--- config.mk ---
export PLATFORM = asap7
export DESIGN_NAME = sevenseg_mux_n
export DESIGN_NICKNAME = d
export VERILOG_FILES = /design/src/rtl/sevenseg_mux_n.sv
export SDC_FILE = /design/constraint.sdc
export NUM_CORES = 1
export LEC_CHECK = 0
export ABC_AREA = 0
export BUFFER_PORTS_ARGS = -buffer_cell BUFx2_ASAP7_75t_R
export CELL_PAD_IN_SITES_DETAIL_PLACEMENT = 1
export CELL_PAD_IN_SITES_GLOBAL_PLACEMENT = 2
export CORE_ASPECT_RATIO = 1.2
export CORE_UTILIZATION = 41
export CORNER = WC
export CTS_BUF_LIST = BUFx4_ASAP7_75t_R BUFx8_ASAP7_75t_R
export DETAILED_ROUTE_END_ITERATION = 16
export GPL_TIMING_DRIVEN = 0
export PLACE_DENSITY_LB_ADDON = 0.2
export REMOVE_ABC_BUFFERS = 1
export SYNTH_ARGS = -nofsm -noshare
export SYNTH_HDL_FRONTEND = slang
export SYNTH_SLANG_ARGS = --single-unit
export TNS_END_PERCENT = 30
--- constraint.sdc ---
# times in ps, capacitances in fF
create_clock -name clk -period 730 [get_ports clk]
set_input_delay 73 -clock clk [delete_from_list [all_inputs] [get_ports clk]]
set_output_delay 73 -clock clk [all_outputs]
set_load 5 [all_outputs]
--- src/rtl/sevenseg_mux_n.sv ---
// -----------------------------------------------------------------------------
// sevenseg_mux_n
//
// Multiplexed N-digit 7-segment display driver with decimal points.
// One digit is selected per time slot and a full frame visits every digit once.
// Each slot starts with a short blank interval to prevent ghosting. A PWM window
// of programmable length follows, and the selected digit may light only inside
// that window. Inputs are copied into shadow registers once per frame, so a
// frame always shows one consistent picture. Every output is registered.
//
// Ports:
//   clk          system clock
//   rst_n        asynchronous active-low reset
//   seg_data     4*NUM_DIGITS hex nibbles, [3:0] = digit 0 (rightmost)
//   dp_in        decimal point per digit, 1 = on
//   digit_en     per-digit enable, 1 = displayed
//   brightness   PWM duty level, 0 = dimmest non-zero, all-ones = full
//   seg_cathode  {g,f,e,d,c,b,a}, polarity set by SEG_ACTIVE_LOW
//   seg_dp       decimal point, polarity set by SEG_ACTIVE_LOW
//   seg_anode    one-hot digit select, polarity set by ANODE_ACTIVE_LOW
//   frame_start  one-cycle pulse in the cycle after the shadow registers load
// -----------------------------------------------------------------------------
module sevenseg_mux_n #(
  parameter int CLK_FREQ_HZ      = 100_000_000,
  parameter int REFRESH_RATE_HZ  = 1000,
  parameter int NUM_DIGITS       = 8,
  parameter int BRIGHT_BITS      = 4,
  parameter int GHOST_CYCLES     = 16,
  parameter int ANODE_ACTIVE_LOW = 1,
  parameter int SEG_ACTIVE_LOW   = 1
) (
  input  logic                      clk,
  input  logic                      rst_n,
  input  logic [4*NUM_DIGITS-1:0]   seg_data,
  input  logic [NUM_DIGITS-1:0]     dp_in,
  input  logic [NUM_DIGITS-1:0]     digit_en,
  input  logic [BRIGHT_BITS-1:0]    brightness,
  output logic [6:0]                seg_cathode,
  output logic                      seg_dp,
  output logic [NUM_DIGITS-1:0]     seg_anode,
  output logic                      frame_start
);

  // ---------------------------------------------------------------------------
  // Derived timing constants
  // ---------------------------------------------------------------------------
  localparam int SLOT = CLK_FREQ_HZ / (REFRESH_RATE_HZ * NUM_DIGITS);
  localparam int W    = SLOT - GHOST_CYCLES;
  localparam int CW   = (SLOT > 2) ? $clog2(SLOT) : 1;
  localparam int DW   = (NUM_DIGITS > 2) ? $clog2(NUM_DIGITS) : 1;

  localparam logic [CW-1:0]         SLOT_LAST  = CW'(SLOT - 1);
  localparam logic [DW-1:0]         DIGIT_LAST = DW'(NUM_DIGITS - 1);
  localparam logic [31:0]           GHOST_U    = 32'(GHOST_CYCLES);
  localparam logic [47:0]           W_U        = 48'(W);
  localparam logic [NUM_DIGITS-1:0] ANODE_ONE  = NUM_DIGITS'(1);

  // Off levels. The active-high internal value is XORed with these, so the same
  // constant also serves as the reset and blank level.
  localparam logic [NUM_DIGITS-1:0] ANODE_OFF = {NUM_DIGITS{1'(ANODE_ACTIVE_LOW != 0)}};
  localparam logic [6:0]            SEG_OFF   = {7{1'(SEG_ACTIVE_LOW != 0)}};
  localparam logic                  DP_OFF    = 1'(SEG_ACTIVE_LOW != 0);

  // ---------------------------------------------------------------------------
  // Elaboration-time parameter checks
  // ---------------------------------------------------------------------------
  if ((NUM_DIGITS < 2) || (NUM_DIGITS > 16)) begin : g_bad_digits
    $error("sevenseg_mux_n: NUM_DIGITS must be in 2..16");
  end

  if (W < (1 << BRIGHT_BITS)) begin : g_bad_window
    $error("sevenseg_mux_n: slot too short for GHOST_CYCLES plus 2**BRIGHT_BITS PWM steps");
  end

  if ((ANODE_ACTIVE_LOW != 0 && ANODE_ACTIVE_LOW != 1) ||
      (SEG_ACTIVE_LOW != 0 && SEG_ACTIVE_LOW != 1)) begin : g_bad_polarity
    $error("sevenseg_mux_n: polarity parameters must be 0 or 1");
  end

  // ---------------------------------------------------------------------------
  // Hex nibble to active-high segment pattern {g,f,e,d,c,b,a}
  // ---------------------------------------------------------------------------
  function automatic logic [6:0] hex7(input logic [3:0] nib);
    logic [6:0] seg;
    case (nib)
      4'h0:    seg = 7'b0111111;
      4'h1:    seg = 7'b0000110;
      4'h2:    seg = 7'b1011011;
      4'h3:    seg = 7'b1001111;
      4'h4:    seg = 7'b1100110;
      4'h5:    seg = 7'b1101101;
      4'h6:    seg = 7'b1111101;
      4'h7:    seg = 7'b0000111;
      4'h8:    seg = 7'b1111111;
      4'h9:    seg = 7'b1101111;
      4'hA:    seg = 7'b1110111;
      4'hB:    seg = 7'b1111100;
      4'hC:    seg = 7'b0111001;
      4'hD:    seg = 7'b1011110;
      4'hE:    seg = 7'b1111001;
      4'hF:    seg = 7'b1110001;
      default: seg = 7'b0000000;
    endcase
    return seg;
  endfunction

  // ---------------------------------------------------------------------------
  // State
  // ---------------------------------------------------------------------------
  logic [CW-1:0]           slot_cnt_q,     slot_cnt_d;
  logic [DW-1:0]           digit_sel_q,    digit_sel_d;
  logic                    load_pending_q;
  logic [4*NUM_DIGITS-1:0] sh_data_q,      sh_data_d;
  logic [NUM_DIGITS-1:0]   sh_dp_q,        sh_dp_d;
  logic [NUM_DIGITS-1:0]   sh_en_q,        sh_en_d;
  logic [CW-1:0]           on_len_q,       on_len_d;
  logic                    frame_start_q,  frame_start_d;
  logic [NUM_DIGITS-1:0]   anode_q,        anode_d;
  logic [6:0]              cathode_q,      cathode_d;
  logic                    dp_q,           dp_d;

  logic                    slot_wrap_s;
  logic                    frame_load_s;
  logic [47:0]             on_len_prod_s;
  logic [47:0]             on_len_calc_s;
  logic [31:0]             slot_ext_s;
  logic                    in_window_s;
  logic                    lit_s;
  logic [3:0]              nib_s;

  // Slot wrap and frame boundary detection
  always_comb begin
    slot_wrap_s  = (slot_cnt_q == SLOT_LAST);
    frame_load_s = load_pending_q | (slot_wrap_s & (digit_sel_q == DIGIT_LAST));
  end

  // Slot and digit counters. They hold during the forced load after reset, so
  // the first frame_start is followed by a complete frame that starts at digit 0.
  always_comb begin
    slot_cnt_d  = slot_cnt_q;
    digit_sel_d = digit_sel_q;
    if (load_pending_q) begin
      slot_cnt_d  = slot_cnt_q;
      digit_sel_d = digit_sel_q;
    end else if (slot_wrap_s) begin
      slot_cnt_d = {CW{1'b0}};
      if (digit_sel_q == DIGIT_LAST) begin
        digit_sel_d = {DW{1'b0}};
      end else begin
        digit_sel_d = digit_sel_q + DW'(1);
      end
    end else begin
      slot_cnt_d = slot_cnt_q + CW'(1);
    end
  end

  // Shadow capture and PWM window length. The brightness is kept only as the
  // derived on_len, because that is the only form the display path uses.
  always_comb begin
    on_len_prod_s = W_U * (48'(brightness) + 48'd1);
    on_len_calc_s = on_len_prod_s >> BRIGHT_BITS;
    sh_data_d     = sh_data_q;
    sh_dp_d       = sh_dp_q;
    sh_en_d       = sh_en_q;
    on_len_d      = on_len_q;
    frame_start_d = frame_load_s;
    if (frame_load_s) begin
      sh_data_d = seg_data;
      sh_dp_d   = dp_in;
      sh_en_d   = digit_en;
      on_len_d  = CW'(on_len_calc_s);
    end else begin
      sh_data_d = sh_data_q;
      sh_dp_d   = sh_dp_q;
      sh_en_d   = sh_en_q;
      on_len_d  = on_len_q;
    end
  end

  // Lit decision and output pattern, computed from the current counter state
  always_comb begin
    slot_ext_s  = 32'(slot_cnt_q);
    in_window_s = (slot_ext_s >= GHOST_U) && (slot_ext_s < (GHOST_U + 32'(on_len_q)));
    lit_s       = sh_en_q[digit_sel_q] & in_window_s;
    nib_s       = sh_data_q[{digit_sel_q, 2'b00} +: 4];
    if (lit_s) begin
      anode_d   = (ANODE_ONE << digit_sel_q) ^ ANODE_OFF;
      cathode_d = hex7(nib_s) ^ SEG_OFF;
      dp_d      = sh_dp_q[digit_sel_q] ^ DP_OFF;
    end else begin
      anode_d   = ANODE_OFF;
      cathode_d = SEG_OFF;
      dp_d      = DP_OFF;
    end
  end

  // All state and output registers. Reset drives the outputs straight to their
  // off levels without waiting for a clock edge.
  always_ff @(posedge clk or negedge rst_n) begin
    if (!rst_n) begin
      slot_cnt_q     <= {CW{1'b0}};
      digit_sel_q    <= {DW{1'b0}};
      load_pending_q <= 1'b1;
      sh_data_q      <= {(4*NUM_DIGITS){1'b0}};
      sh_dp_q        <= {NUM_DIGITS{1'b0}};
      sh_en_q        <= {NUM_DIGITS{1'b0}};
      on_len_q       <= {CW{1'b0}};
      frame_start_q  <= 1'b0;
      anode_q        <= ANODE_OFF;
      cathode_q      <= SEG_OFF;
      dp_q           <= DP_OFF;
    end else begin
      slot_cnt_q     <= slot_cnt_d;
      digit_sel_q    <= digit_sel_d;
      load_pending_q <= 1'b0;
      sh_data_q      <= sh_data_d;
      sh_dp_q        <= sh_dp_d;
      sh_en_q        <= sh_en_d;
      on_len_q       <= on_len_d;
      frame_start_q  <= frame_start_d;
      anode_q        <= anode_d;
      cathode_q      <= cathode_d;
      dp_q           <= dp_d;
    end
  end

  assign seg_anode   = anode_q;
  assign seg_cathode = cathode_q;
  assign seg_dp      = dp_q;
  assign frame_start = frame_start_q;

endmodule

After elaboration in Yosys (flattened, before gate mapping) --
Memories as Yosys holds them, arrays and structs flattened. Index checks and enable logic that the tools add are counted.
Storage, ports and cells: bits in registers 97, bits in read-only memories 112, input bits 54, output and inout port bits 17, logic and storage cells 43, memories 1
Memory list:
- (name not given) | words 16, width 7, rd ports 1, clocked after memory_dff 0, write ports 0, line 85 | case (nib)
Operators by class: $add $sub $neg 4, multiply operators 1, $lt $le $gt $ge 3, eq/ne operators 2, shifts and indexed selects 2, muxes and demuxes 10, bitwise operators 7, reductions and logical operators 2
Operator list (count):
- $shiftx 32x6->4 | 1
- $mul 12x5->16 const A | 1
- $add 5x14->15 const A | 1
- $lt 14x15->1 | 1
- $add 14x1->14 const B | 1
- $eq 14x14->1 const B | 1
- $ge 14x5->1 const B | 1
- $mux 14 | 1
- $mux 7 | 2
- $mux 8 | 1
- $not 8->8 | 1
- $shl 1x3->8 const A | 1
- $not 7->7 | 1
- $bmux 1 s3 | 2
- $add 4x1->5 const B | 1
- $lt 3x4->1 const B | 1
- $add 3x1->3 const B | 1
- $eq 3x3->1 const B | 1
- $mux 1 | 3
- $mux 3 | 1
- $and 1x1->1 | 2
- $not 1->1 | 2
- $reduce_and 2->1 | 1
- $logic_and 1x1->1 | 1
- $or 1x1->1 | 1

Logic depth before layout (Yosys ltp) --
Gate-level depths: netlist (run 1).
depth after elaboration 7, mapped depth 9, depth with buffers taken out 7

Worst setup path before layout (run 1) --
Ideal clock, no wire load.
kind flip-flop to flip-flop, start point register on_len_q[11], end point register anode_q[6] (netlist: seg_anode[6]), setup time 15.0 ps, data arrival time 603.0 ps, data required time 715.0 ps, setup slack 112.0 ps, stages on the path, launching flop included 10, path buffers 2, clock period less this slack 618.0 ps, path through DFFASRHQNx1 -> BUFx6f -> OR5x1 -> OR3x1 -> OA211x2 -> OA211x2 -> OR3x1 -> AO21x2 -> BUFx6f -> OR5x2
On the way: cells in the longest elaborated chain, start to end 5
Ends and longest elaborated chain:
- start, declared | line 116 | logic [CW-1:0] on_len_q, on_len_d;
- start signal, assigned | line 207 | on_len_q <= {CW{1'b0}};
- start signal, assigned | line 219 | on_len_q <= on_len_d;
- $add 5x14->15 | line 183 | in_window_s = (slot_ext_s >= GHOST_U) && (slot_ext_s < (GHOST_U + 32'(on_len_q)));
- $lt 14x15->1 | line 183
- $logic_and 1x1->1 | line 183
- $and 1x1->1 | line 184 | lit_s = sh_en_q[digit_sel_q] & in_window_s;
- $mux 8 | line 186 | if (lit_s) begin
- via anode_d[6] | line 118 | logic [NUM_DIGITS-1:0] anode_q, anode_d;
- end signal, assigned | line 221 | anode_q <= anode_d;
- end, declared | line 118
The timed path passes the listed nets, and every way through them passes these cells. A chain may end at the register's enable or synchronous reset.

Worst setup path after layout (run 1) --
start point register slot_cnt_q[6], end point register sh_data_q[15]
On the way: cells in the longest elaborated chain, start to end 3
Ends and longest elaborated chain:
- start, declared | line 110 | logic [CW-1:0] slot_cnt_q, slot_cnt_d;
- start signal, assigned | line 201 | slot_cnt_q <= {CW{1'b0}};
- start signal, assigned | line 213 | slot_cnt_q <= slot_cnt_d;
- $eq 14x14->1 | line 133 | slot_wrap_s = (slot_cnt_q == SLOT_LAST);
- $and 1x1->1 | line 134 | frame_load_s = load_pending_q | (slot_wrap_s & (digit_sel_q == DIGIT_LAST));
- $or 1x1->1 | line 134
- end signal, assigned | line 204 | sh_data_q <= {(4*NUM_DIGITS){1'b0}};
- end signal, assigned | line 216 | sh_data_q <= sh_data_d;
- end, declared | line 113 | logic [4*NUM_DIGITS-1:0] sh_data_q, sh_data_d;
Every way passes these cells.

==> results.md, run 1 <==
- TritonCTS clock tree: done
- Max VDD drop: just over 900 µV
- Largest cells by area after synthesis: DFFASRHQNx1 (46%), AO21x1 (7.7%), NOR2x1 (6.4%), NAND2x1 (4.0%), OA211x2 (4.0%)
- GRT Overall Usage: around 7.7%
- Pwr/cell area: 3040 nW/µm²
- Critical path data arrival time: 772 ps
- Area Overhead vs Synth: 22.3%
- Synthesized flop and latch total: between 90 and 100
- Dpl cell area: between 80 and 90 µm²
- Unique cell type count in the Yosys netlist: 40
- CP max FO: 11
- Pre-Repair DR Iteration Count: 3
- Min Hold Slack: approximately 7.1 ps
- Final hold vios: 0
- Die ar.: approximately 240 µm²
- Hold/Removal Path Class: primary input to flop
- Clock slew at reported path FFs: a little under 40 ps
- Initial core utilization: 42.1%
- Detailed-route via count: ~5400
- Final routed DRC violation total: 0
- Ys Warns: 1
- Vias per cell: 6.36
- WL M4: slightly above 90 µm
- Tot Pwr: ~280 µW
- Critical path class: flop to flop
- Post-synthesis sequential area ratio: 45.9%
- Pins Over Slew Limit: 0
- Final #Nets: slightly below 800
- CTS root buf: BUFx4
- Number of CTS-inserted buffers: 9
- Worst rel slew slack: between 30% and 40%
- Final Cell Area: approximately 93 µm²
- Top Ports: 71
- Clock Latency Late Sink: about 94 ps
- Final setup violation count: 0
- M3 wire len: 767 µm
- Core area: approximately 180 µm²
- Main synth FF type: DFFASRHQNx1
- WL final: approximately 1500 µm
- Final ANT Viol Nets: 0
- Routed M2 length: 622 µm
- RePlAce Congestion: roughly 0.52
- Area of the mapped netlist: ~76 µm²
- Share of cells above drive strength 1: about 35%
- FFs w/ async S/R, synth: 100%
- First-pass GRT wire length: ~2500 µm
- Clk_skew: about 7 ps
- Final HPWL DP: around 1100 µm
- Largest net degree at the start of global routing: 36
- Status: finished clean
- Type of element capturing the critical path: flop
- Slew @ Worst Pin: 223 ps
- Die extent in x: between 10 and 15 µm
- Synthesized instance count: about 540
- Post CTS Setup Buffer Count: 0
- Count leader, synth: DFFASRHQNx1
- Final worst-path cycle share: a little over nine tenths
- WL/cell: 1.81 µm
- Sink Count: about 90
- Leak: 882 nW
- Crit path launch type: flop
- Number of DRC markers in iteration 0: 94
- Final std cells w/o fill: 845
- Row cnt: 54
- H-tree depth: 3
- Antenna diodes: 0
- Tmin final: 708 ps
- Vias in the first global route: ~5300
- Total grt overflow: 0
- Fmax: between 1000 and 1500 MHz
- DIE HEIGHT: approximately 17 µm
- Syn Area/Cell: between 0.1 and 0.15 µm²
- Top cell type's share of synthesized area: between 40% and 50%
- Post-synth top cells: DFFASRHQNx1 (92), AO21x1 (67), NOR2x1 (56), INVx1 (55), BUFx2 (36)
- Leading area contributor after synthesis: DFFASRHQNx1
- PortBufs: 70
- Placed instance count: 785
- Clock Path Buffers: 2
- Critical path required time: 795 ps
- RSZ-0062 raised after global routing: no
- Max-Cap Viols: 0
[routing by layer]
metal  share of wire (%)  global-route usage, %  up-vias
M4                   6.0                   1.92       44
M1                     -                      -     2114
M7                     0                      0        -
M5                   3.0                   2.41        0
M3                    50                   16.0      193
M6                     0                      0        0
M2                    41                   17.1     3022
[repair_timing]
action | CTS | global route
resized for setup | 0 | 1
setup endpoints to repair | 0 | 1
hold endpoints to repair | 37 | 32
hold buffers | 15 | 32
[where the power goes]
| part | switching [mW] | internal, mW |
|---|---|---|
| Sequential | 0.0184 | 0.112 |
| Combinational | 0.0428 | 0.0486 |
| Clock | 0.0362 | 0.0239 |
| Total | 0.0974 | 0.185 |
[critical path, cell delays in order (launching register included)]
cell,delay [ps]
DFFASRHQNx1,152
OR5x1,84
OR5x1,90
OAI21x1,70
BUFx6f,58
BUFx6f,38
BUFx6f,35
BUFx6f,36
BUFx6f,37
BUFx6f,36
AO21x1,32
[stage by stage]
step	TNS, ps	worst slack, ps	util, %
2_1_floorplan	-17857	-472	-
3_3_place_gp	-28977	-681	47.3
3_5_place_dp	0	2.63	48.9
4_1_cts	0	2.79	50.3
5_1_grt	0	0.871	51.6
6_report	0	22.3	51.6
[cell usage in the layout (no fill, tap or decap), types with 11 or more instances in the layout]
cell type	n
NAND2x1	35
TIEHIx1	92
BUFx6f	15
OA21x2	13
XNOR2x2	16
OA211x2	26
OAI21x1	13
AND2x2	27
OR3x1	22
NOR2x1	56
BUFx2	116
AO21x1	67
INVx1	54
DFFASRHQNx1	92
BUFx4	11
[kinds of logic after synthesis]
family / share of synthesized area [%]
and+or+nand+nor: 22.8
adders and majority gates: 0.518
other: 0.115
AOI/OAI and AO/OA: 19.2
xor gates and xnor gates: 4.43
buffers and inverters: 7.00
DFF: 45.9
[state kept, by name (all words and copies together) (netlist names)]
signal          flops
on_len_q            9
seg_dp              1
slot_cnt_q         14
sh_dp_q             8
frame_start         1
seg_cathode         7
sh_en_q             8
digit_sel_q         3
sh_data_q          32
seg_anode           8
load_pending_q      1
[cell type report]
cell class	count	area, µm²
Tie cell	93	4.07
Clock inverter	2	0.160
Timing Repair Buffer	134	11.4
Clock buffer	11	1.20
Inverter	55	2.42
Sequential cell	92	34.9
Tap cell	108	3.15
Fill cell	1261	87.3
Multi-Input combinational cell	350	35.7
[path summary, 6_finish.rpt]
path / slack [ps] / cells after the start / end / from
max: 22 / 10 / sh_data_q[15] / slot_cnt_q[6]
min reg2reg: 103 / 2 / on_len_q[0] / on_len_q[0]
min in group asynchronous: 11 / 2 / slot_cnt_q[10] / rst_n
max in group asynchronous: 587 / 3 / seg_anode[0] / rst_n
min: 7 / 2 / sh_data_q[10] / seg_data[10]
max reg2reg: 22 / 10 / sh_data_q[15] / slot_cnt_q[6]
Power figures use the tool's default switching activity.
==> run 2: changes to the inputs <==
==> constraint.sdc (replaced) <==
# times in ps, capacitances in fF
create_clock -name clk -period 760 [get_ports clk]
set_input_delay 76 -clock clk [delete_from_list [all_inputs] [get_ports clk]]
set_output_delay 76 -clock clk [all_outputs]
set_load 5 [all_outputs]
==> results.md, run 2 (synthesis results as in run 1) <==
- Worst Reg-to-Reg Cells: 7 (-3)
- Critical path required time: 827 ps (+32 ps)
- M3 Use GR: 15.6% (-0.34 points)
- Initial core utilization: 42.1% (unchanged)
- Vias per cell: 6.46 (+1.6%)
- Clk_skew: 8.09 ps (+1.25 ps)
- Pwr/cell area: 2960 nW/µm² (-2.6%)
- Internal power: 176 µW (-4.7%)
- Number of CTS-inserted buffers: 9 (unchanged)
- Min Hold Slack: 5.73 ps (-1.35 ps)
- Clock power frac: 21.3% (about the same)
- Status: finished clean
- Row cnt: 54 (unchanged)
- Tmin final: 718 ps (+10.5 ps)
- Share of cells above drive strength 1: 32.9% (-2.5 points)
- Type of element capturing the critical path: flop
- Max-Cap Viols: 0 (unchanged)
- H-tree depth: 3 (unchanged)
- Hold/Removal Path Class: primary input to flop
- Vias in the first global route: 5194 (-1.2%)
- RePlAce Congestion: 0.516 (unchanged)
- Final routed DRC violation total: 0 (unchanged)
- Post-CTS Resized: 0 (unchanged)
- GR Util M4: 2.03% (+0.11 points)
- Most used routing layer: M2
- Top Ports: 71 (unchanged)
- Crit path launch type: flop
- Die ar.: 244 µm² (unchanged)
- Slew @ Worst Pin: 222 ps (-0.414 ps)
- Critical path data arrival time: 785 ps (+12 ps)
- Clock Latency Late Sink: 95 ps (about the same)
- CTS root buf: BUFx4
- Largest net degree at the start of global routing: 36 (unchanged)
- RSZ-0062 raised after global routing: no
- Final setup violation count: 0 (unchanged)
- Power share of the sequential group: 46.5% (+0.3 points)
- Area Overhead vs Synth: 19.8%
- Tot Pwr: 270 µW (-4.6%)
- TritonCTS clock tree: done
- Final ANT Viol Nets: 0 (unchanged)
- Worst rel slew slack: 30.5% (+0.13 points)
- CP max FO: 18 (+7)
- Fmax: 1390 MHz (-1.5%)
- DIE HEIGHT: 16.9 µm (unchanged)
- GRT Overall Usage: 7.59% (-0.080 points)
- Critical path class: flop to flop
- Hold Path Stages: 2 (unchanged)
- Grt M2 use: 16.9% (-0.20 points)
- Comb pwr share: 32.1% (-0.4 points)
- WL/cell: 1.83 µm (+1.4%)
- Max FFs per register: 32 (unchanged)
- Core area: 180 µm² (unchanged)
- Detailed-route via count: 5289 (-1.6%)
- Leak: 856 nW (-2.9%)
- Biggest regs: sh_data_q x32, slot_cnt_q x14, on_len_q x9
- Pins Over Slew Limit: 0 (unchanged)
- PortBufs: 70 (unchanged)
- Final HPWL DP: 1130 µm (unchanged)
- Number of DRC markers in iteration 0: 112 (+19%)
- Final hold vios: 0 (unchanged)
- Max VDD drop: 877 µV (-3.9%)
- Fillers: 1241 (-1.6%)
- First-pass GRT wire length: 2430 µm (-1.3%)
- Sink Count: 92 (unchanged)
- Clock Path Buffers: 2 (unchanged)
- Post CTS Setup Buffer Count: 0 (unchanged)
- Most frequent cells in the layout: DFFASRHQNx1 (92), TIEHIx1 (92), BUFx2 (90)
- Top reg by flops: sh_data_q
- Hold_buf cts: 1 (-14)
- Clock slew at reported path FFs: 41 ps (+3 ps)
- Total grt overflow: 0 (unchanged)
- Die extent in x: 14.4 µm (unchanged)
- Pre-Repair DR Iteration Count: 3 (unchanged)
- WL final: 1500 µm (-1.8%)
- Final #Nets: 763 (-3.3%)
- Antenna diodes: 0 (unchanged)
- Net Sw Frac: 34.4% (about the same)
- Final worst-path cycle share: 94.5% (-2.4 points)
- Sw Pwr: 92.9 µW (-4.6%)
-- run 2: cell types whose count changed in the layout (fill, tap and decap cells not counted) --
cell	previous run	this run
BUFx2	116	90
INVx2	1	0
INVx1	54	55
-- run 2: critical path: stages (launching register included) --
cell and delay (ps):
DFFASRHQNx1 179, INVx1 124, OA211x2 104, OR3x1 63, NAND2x1 65, XNOR2x2 76, OA211x2 51, NAND3x1 26
-- run 2: power groups by stage --
stage                     Combinational [mW]  Clock [mW]  Sequential [mW]
final                                 0.0867      0.0576            0.126
after global routing                  0.0910      0.0623            0.127
after CTS                             0.0857      0.0595            0.126
after detailed placement              0.0853           0            0.128
after global placement                0.0836           0            0.128
after floorplan                       0.0683           0            0.125
-- run 2: worst paths after layout --
path / from / slack [ps] / to
setup / recovery: digit_sel_q[0] / 42 / seg_cathode[0]
hold / removal: seg_data[9] / 6 / sh_data_q[9]
setup reg to reg: digit_sel_q[0] / 42 / seg_cathode[0]
hold reg to reg: on_len_q[0] / 103 / on_len_q[0]
max in group asynchronous: rst_n / 615 / seg_anode[0]
min in group asynchronous: rst_n / 15 / slot_cnt_q[10]
-- run 2: cell type report --
| type | count | area [µm²] | share of cell area, % |
|---|---|---|---|
| multi-input combinational | 350 | 35.7 | 39.2 |
| sequential | 92 | 34.9 | 38.3 |
| clock buffer | 11 | 1.20 | 1.31 |
| tie | 93 | 4.07 | 4.47 |
| timing repair buffer | 108 | 9.49 | 10.4 |
| tap | 108 | 3.15 | 3.46 |
| inverter | 55 | 2.41 | 2.64 |
| clock inverter | 2 | 0.160 | 0.176 |
-- run 2: metal layers --
metal  up-vias  routed length [µm]
M2        3001                 613
M4          41                  94
M7           -                   0
M1        2062                   -
M5           0                  44
M6           0                   0
M3         185                 747
-- run 2: through the flow --
| step | setup TNS, ps | std cells | instance area, µm² | util (%) | worst slack [ps] |
|---|---|---|---|---|---|
| finish | 0 | 819 | 91.1 | 50.5 | 41.8 |
| global route | 0 | 819 | 91.1 | 50.5 | 11.2 |
| global placement | -26997 | 768 | 85.3 | 47.3 | -651 |
| floorplan | -15983 | 590 | 77.1 | - | -442 |
| CTS | 0 | 799 | 89.6 | 49.7 | 32.8 |
| detailed placement | 0 | 785 | 88.2 | 48.9 | 32.6 |
==> run 3: changes to the inputs <==
--- a/config.mk
+++ b/config.mk
@@ -5,7 +5,7 @@
 export SDC_FILE = /design/constraint.sdc
 export NUM_CORES = 1
 export LEC_CHECK = 0
-export ABC_AREA = 0
+export ABC_AREA = 1
 export BUFFER_PORTS_ARGS = -buffer_cell BUFx2_ASAP7_75t_R
 export CELL_PAD_IN_SITES_DETAIL_PLACEMENT = 1
 export CELL_PAD_IN_SITES_GLOBAL_PLACEMENT = 2
==> results.md, run 3 <==
- Synthesized instance count: 645 (+20%)
- Critical path class: flop to flop
- Die ar.: 280 µm² (+15%)
- Pins Over Slew Limit: 0 (unchanged)
- Number of CTS-inserted buffers: 9 (unchanged)
- Final worst-path cycle share: 90.8% (-3.8 points)
- CTS root buf: BUFx4
- Unique cell type count in the Yosys netlist: 33 (-18%)
- Fillers: 1473 (+19%)
- DIE HEIGHT: 18.1 µm (+7.2%)
- Type of element capturing the critical path: flop
- Clock slew at reported path FFs: 47 ps (+6 ps)
- Max-Cap Viols: 0 (unchanged)
- PortBufs: 70 (unchanged)
- Synthesized flop and latch total: 92 (unchanged)
- Count leader, synth: NOR2x1
- Final hold vios: 0 (unchanged)
- Share of cells above drive strength 1: 24.3% (-8.6 points)
- H-tree depth: 3 (unchanged)
- Post-synthesis sequential area ratio: 39.2% (-6.7 points)
- Row cnt: 59 (+9.3%)
- Pre-CTS setup slack: 76.7 ps (+44.1 ps)
- Clock Path Buffers: 2 (unchanged)
- Post-CTS Resized: 0 (unchanged)
- RePlAce Congestion: 0.532 (+3.2%)
- CP max FO: 20 (+2)
- First-pass GRT wire length: 2980 µm (+23%)
- Area of the multi-input gates: 46.2 µm² (+29%)
- Post-synth top cells: NOR2x1 (131), DFFASRHQNx1 (92), INVx1 (83), AO21x1 (68)
- Fmax: 1450 MHz (+4.1%)
- Pre-Repair DR Iteration Count: 3 (unchanged)
- Top cell type's share of synthesized area: 39.2% (-6.7 points)
- Vias per cell: 6.10 (-5.5%)
- Initial core utilization: 41.7% (-0.49 points)
- TritonCTS clock tree: done
- Tmin final: 690 ps (-28.5 ps)
- Critical path data arrival time: 762 ps (-23 ps)
- Slew @ Worst Pin: 297 ps (+74.9 ps)
- Hold/Removal Path Class: primary input to async pin
- Ys Warns: 1 (unchanged)
- Total grt overflow: 0 (unchanged)
- Pwr/cell area: 2710 nW/µm² (-8.4%)
- FF-to-FF Start: digit_sel_q[1]
- Post CTS Setup Buffer Count: 0 (unchanged)
- Largest cells by area after synthesis: DFFASRHQNx1 (39%), NOR2x1 (13%), AO21x1 (6.7%), OAI21x1 (6.3%), AOI21x1 (5.2%)
- Max FFs per register: 32 (unchanged)
- Die extent in x: 15.4 µm (+7.0%)
- Syn Area/Cell: 0.138 µm² (-2.6%)
- Hold_buf cts: 47 (+46)
- Final ANT Viol Nets: 0 (unchanged)
- Final routed DRC violation total: 0 (unchanged)
- Clock Latency Late Sink: 101 ps (+5 ps)
- Crit path launch type: flop
- GRT Overall Usage: 8.13% (+0.55 points)
- Setup TNS: 0 ps (unchanged)
- Most frequent cells in the layout: NOR2x1 (131), BUFx2 (118), DFFASRHQNx1 (92), TIEHIx1 (92), INVx1 (83)
- Detailed-route via count: 5951 (+13%)
- Main synth FF type: DFFASRHQNx1
- Worst rel slew slack: 7.10% (-23 points)
- Number of DRC markers in iteration 0: 97 (-13%)
- Commonest non-fill, non-tap cell in the layout: NOR2x1
- Util after Layout: 50.5% (about the same)
- WL/cell: 1.81 µm (-1.4%)
- Dpl cell area: 102 µm² (+15%)
- RSZ-0062 raised after global routing: no
- Tot Pwr: 292 µW (+8.3%)
- Area Overhead vs Synth: 21.2%
- Final #Nets: 906 (+19%)
- Status: finished clean
- Final Cell Area: 108 µm² (+18%)
- Clk_skew: 8.43 ps (+0.334 ps)
- Placed instance count: 910 (+16%)
- Final HPWL DP: 1350 µm (+19%)
- Sink Count: 92 (unchanged)
- Area of the mapped netlist: 88.9 µm² (+17%)
- Final std cells w/o fill: 975 (+19%)
- PnR worst setup slack: 70.3 ps (+28.5 ps)
- Antenna diodes: 0 (unchanged)
- Largest net degree at the start of global routing: 35 (-2.8%)
- Core area: 213 µm² (+18%)
- Biggest regs: sh_data_q x32, slot_cnt_q x14, on_len_q x9
- Critical Path Start: digit_sel_q[1]
- Vias in the first global route: 6175 (+19%)
- Final setup violation count: 0 (unchanged)
- Max VDD drop: 736 µV (-16%)
- Top Ports: 71 (unchanged)
- Reg area: 34.9 µm² (unchanged)
- FFs w/ async S/R, synth: 100% (unchanged)
- Critical path required time: 832 ps (+6 ps)
- Leading area contributor after synthesis: DFFASRHQNx1
- Top reg by flops: sh_data_q
- Leak: 997 nW (+16%)
- Min Hold Slack: 15.3 ps (+9.54 ps)
- WL final: 1760 µm (+17%)
run 3: cell count changes in the layout (fill, tap and decap cells not counted), moves of 25 or more:
cell | previous run | this run
AOI21x1 | 5 | 40
BUFx2 | 90 | 118
INVx1 | 55 | 83
NOR2x1 | 56 | 131
OA211x2 | 26 | 1
OAI21x1 | 13 | 48
run 3: cells by family (layout without fill, tap and decap cells):
group / count (synthesis) / count (layout) / share of synthesized area [%]
AO/OA/AOI/OAI: 180 / 180 / 21.8
AND/OR/NAND/NOR: 230 / 230 / 27.0
XOR/XNOR: 17 / 17 / 3.07
other: 2 / 93 / 0.0984
adder cells (fa/ha/maj): 1 / 1 / 0.148
buffers and inverters: 123 / 244 / 8.68
flip-flops: 92 / 92 / 39.2
run 3: routing by layer:
layer	routed length, µm	vias to the layer above	part of all wire, %	track usage (%)
M7	0	-	0	0
M6	0	0	0	0
M5	45	0	2.6	1.82
M4	73	51	4.1	1.64
M3	982	181	56	18.8
M2	660	3349	37	17.0
M1	-	2370	-	-
run 3: path summary, 6_finish.rpt:
kind / cells past startpoint / to / slack (ps)
min in group clk: 3 / on_len_q[9] / 21
max: 9 / on_len_q[0] / 70
min: 2 / sh_data_q[14] / 15
max in group asynchronous: 3 / load_pending_q / 606
min reg2reg: 1 / slot_cnt_q[10] / 93
max reg2reg: 9 / on_len_q[0] / 70
run 3: area by class of cell:
type | count | share of cell area [%]
clock buffer | 9 | 0.853
clock inverter | 7 | 1.31
inverter | 86 | 3.55
multi-input combinational | 428 | 42.9
sequential | 92 | 32.4
tap | 118 | 3.19
tie | 93 | 3.78
timing repair buffer | 142 | 12.0
run 3: power breakdown:
part           total, mW  switching, mW  internal, mW
clock             0.0678         0.0451        0.0227
sequential         0.122         0.0154         0.107
combinational      0.102         0.0555        0.0459
total              0.292          0.116         0.175
run 3: worst max-delay path: stages, from the launching register on:
cell         delay (ps)
DFFASRHQNx1         154
INVx3                95
NAND2x2              71
NOR2x1               45
AO21x2               96
BUFx12f              53
BUFx12f              38
BUFx10               46
OAI21x1              15
OA21x2               34
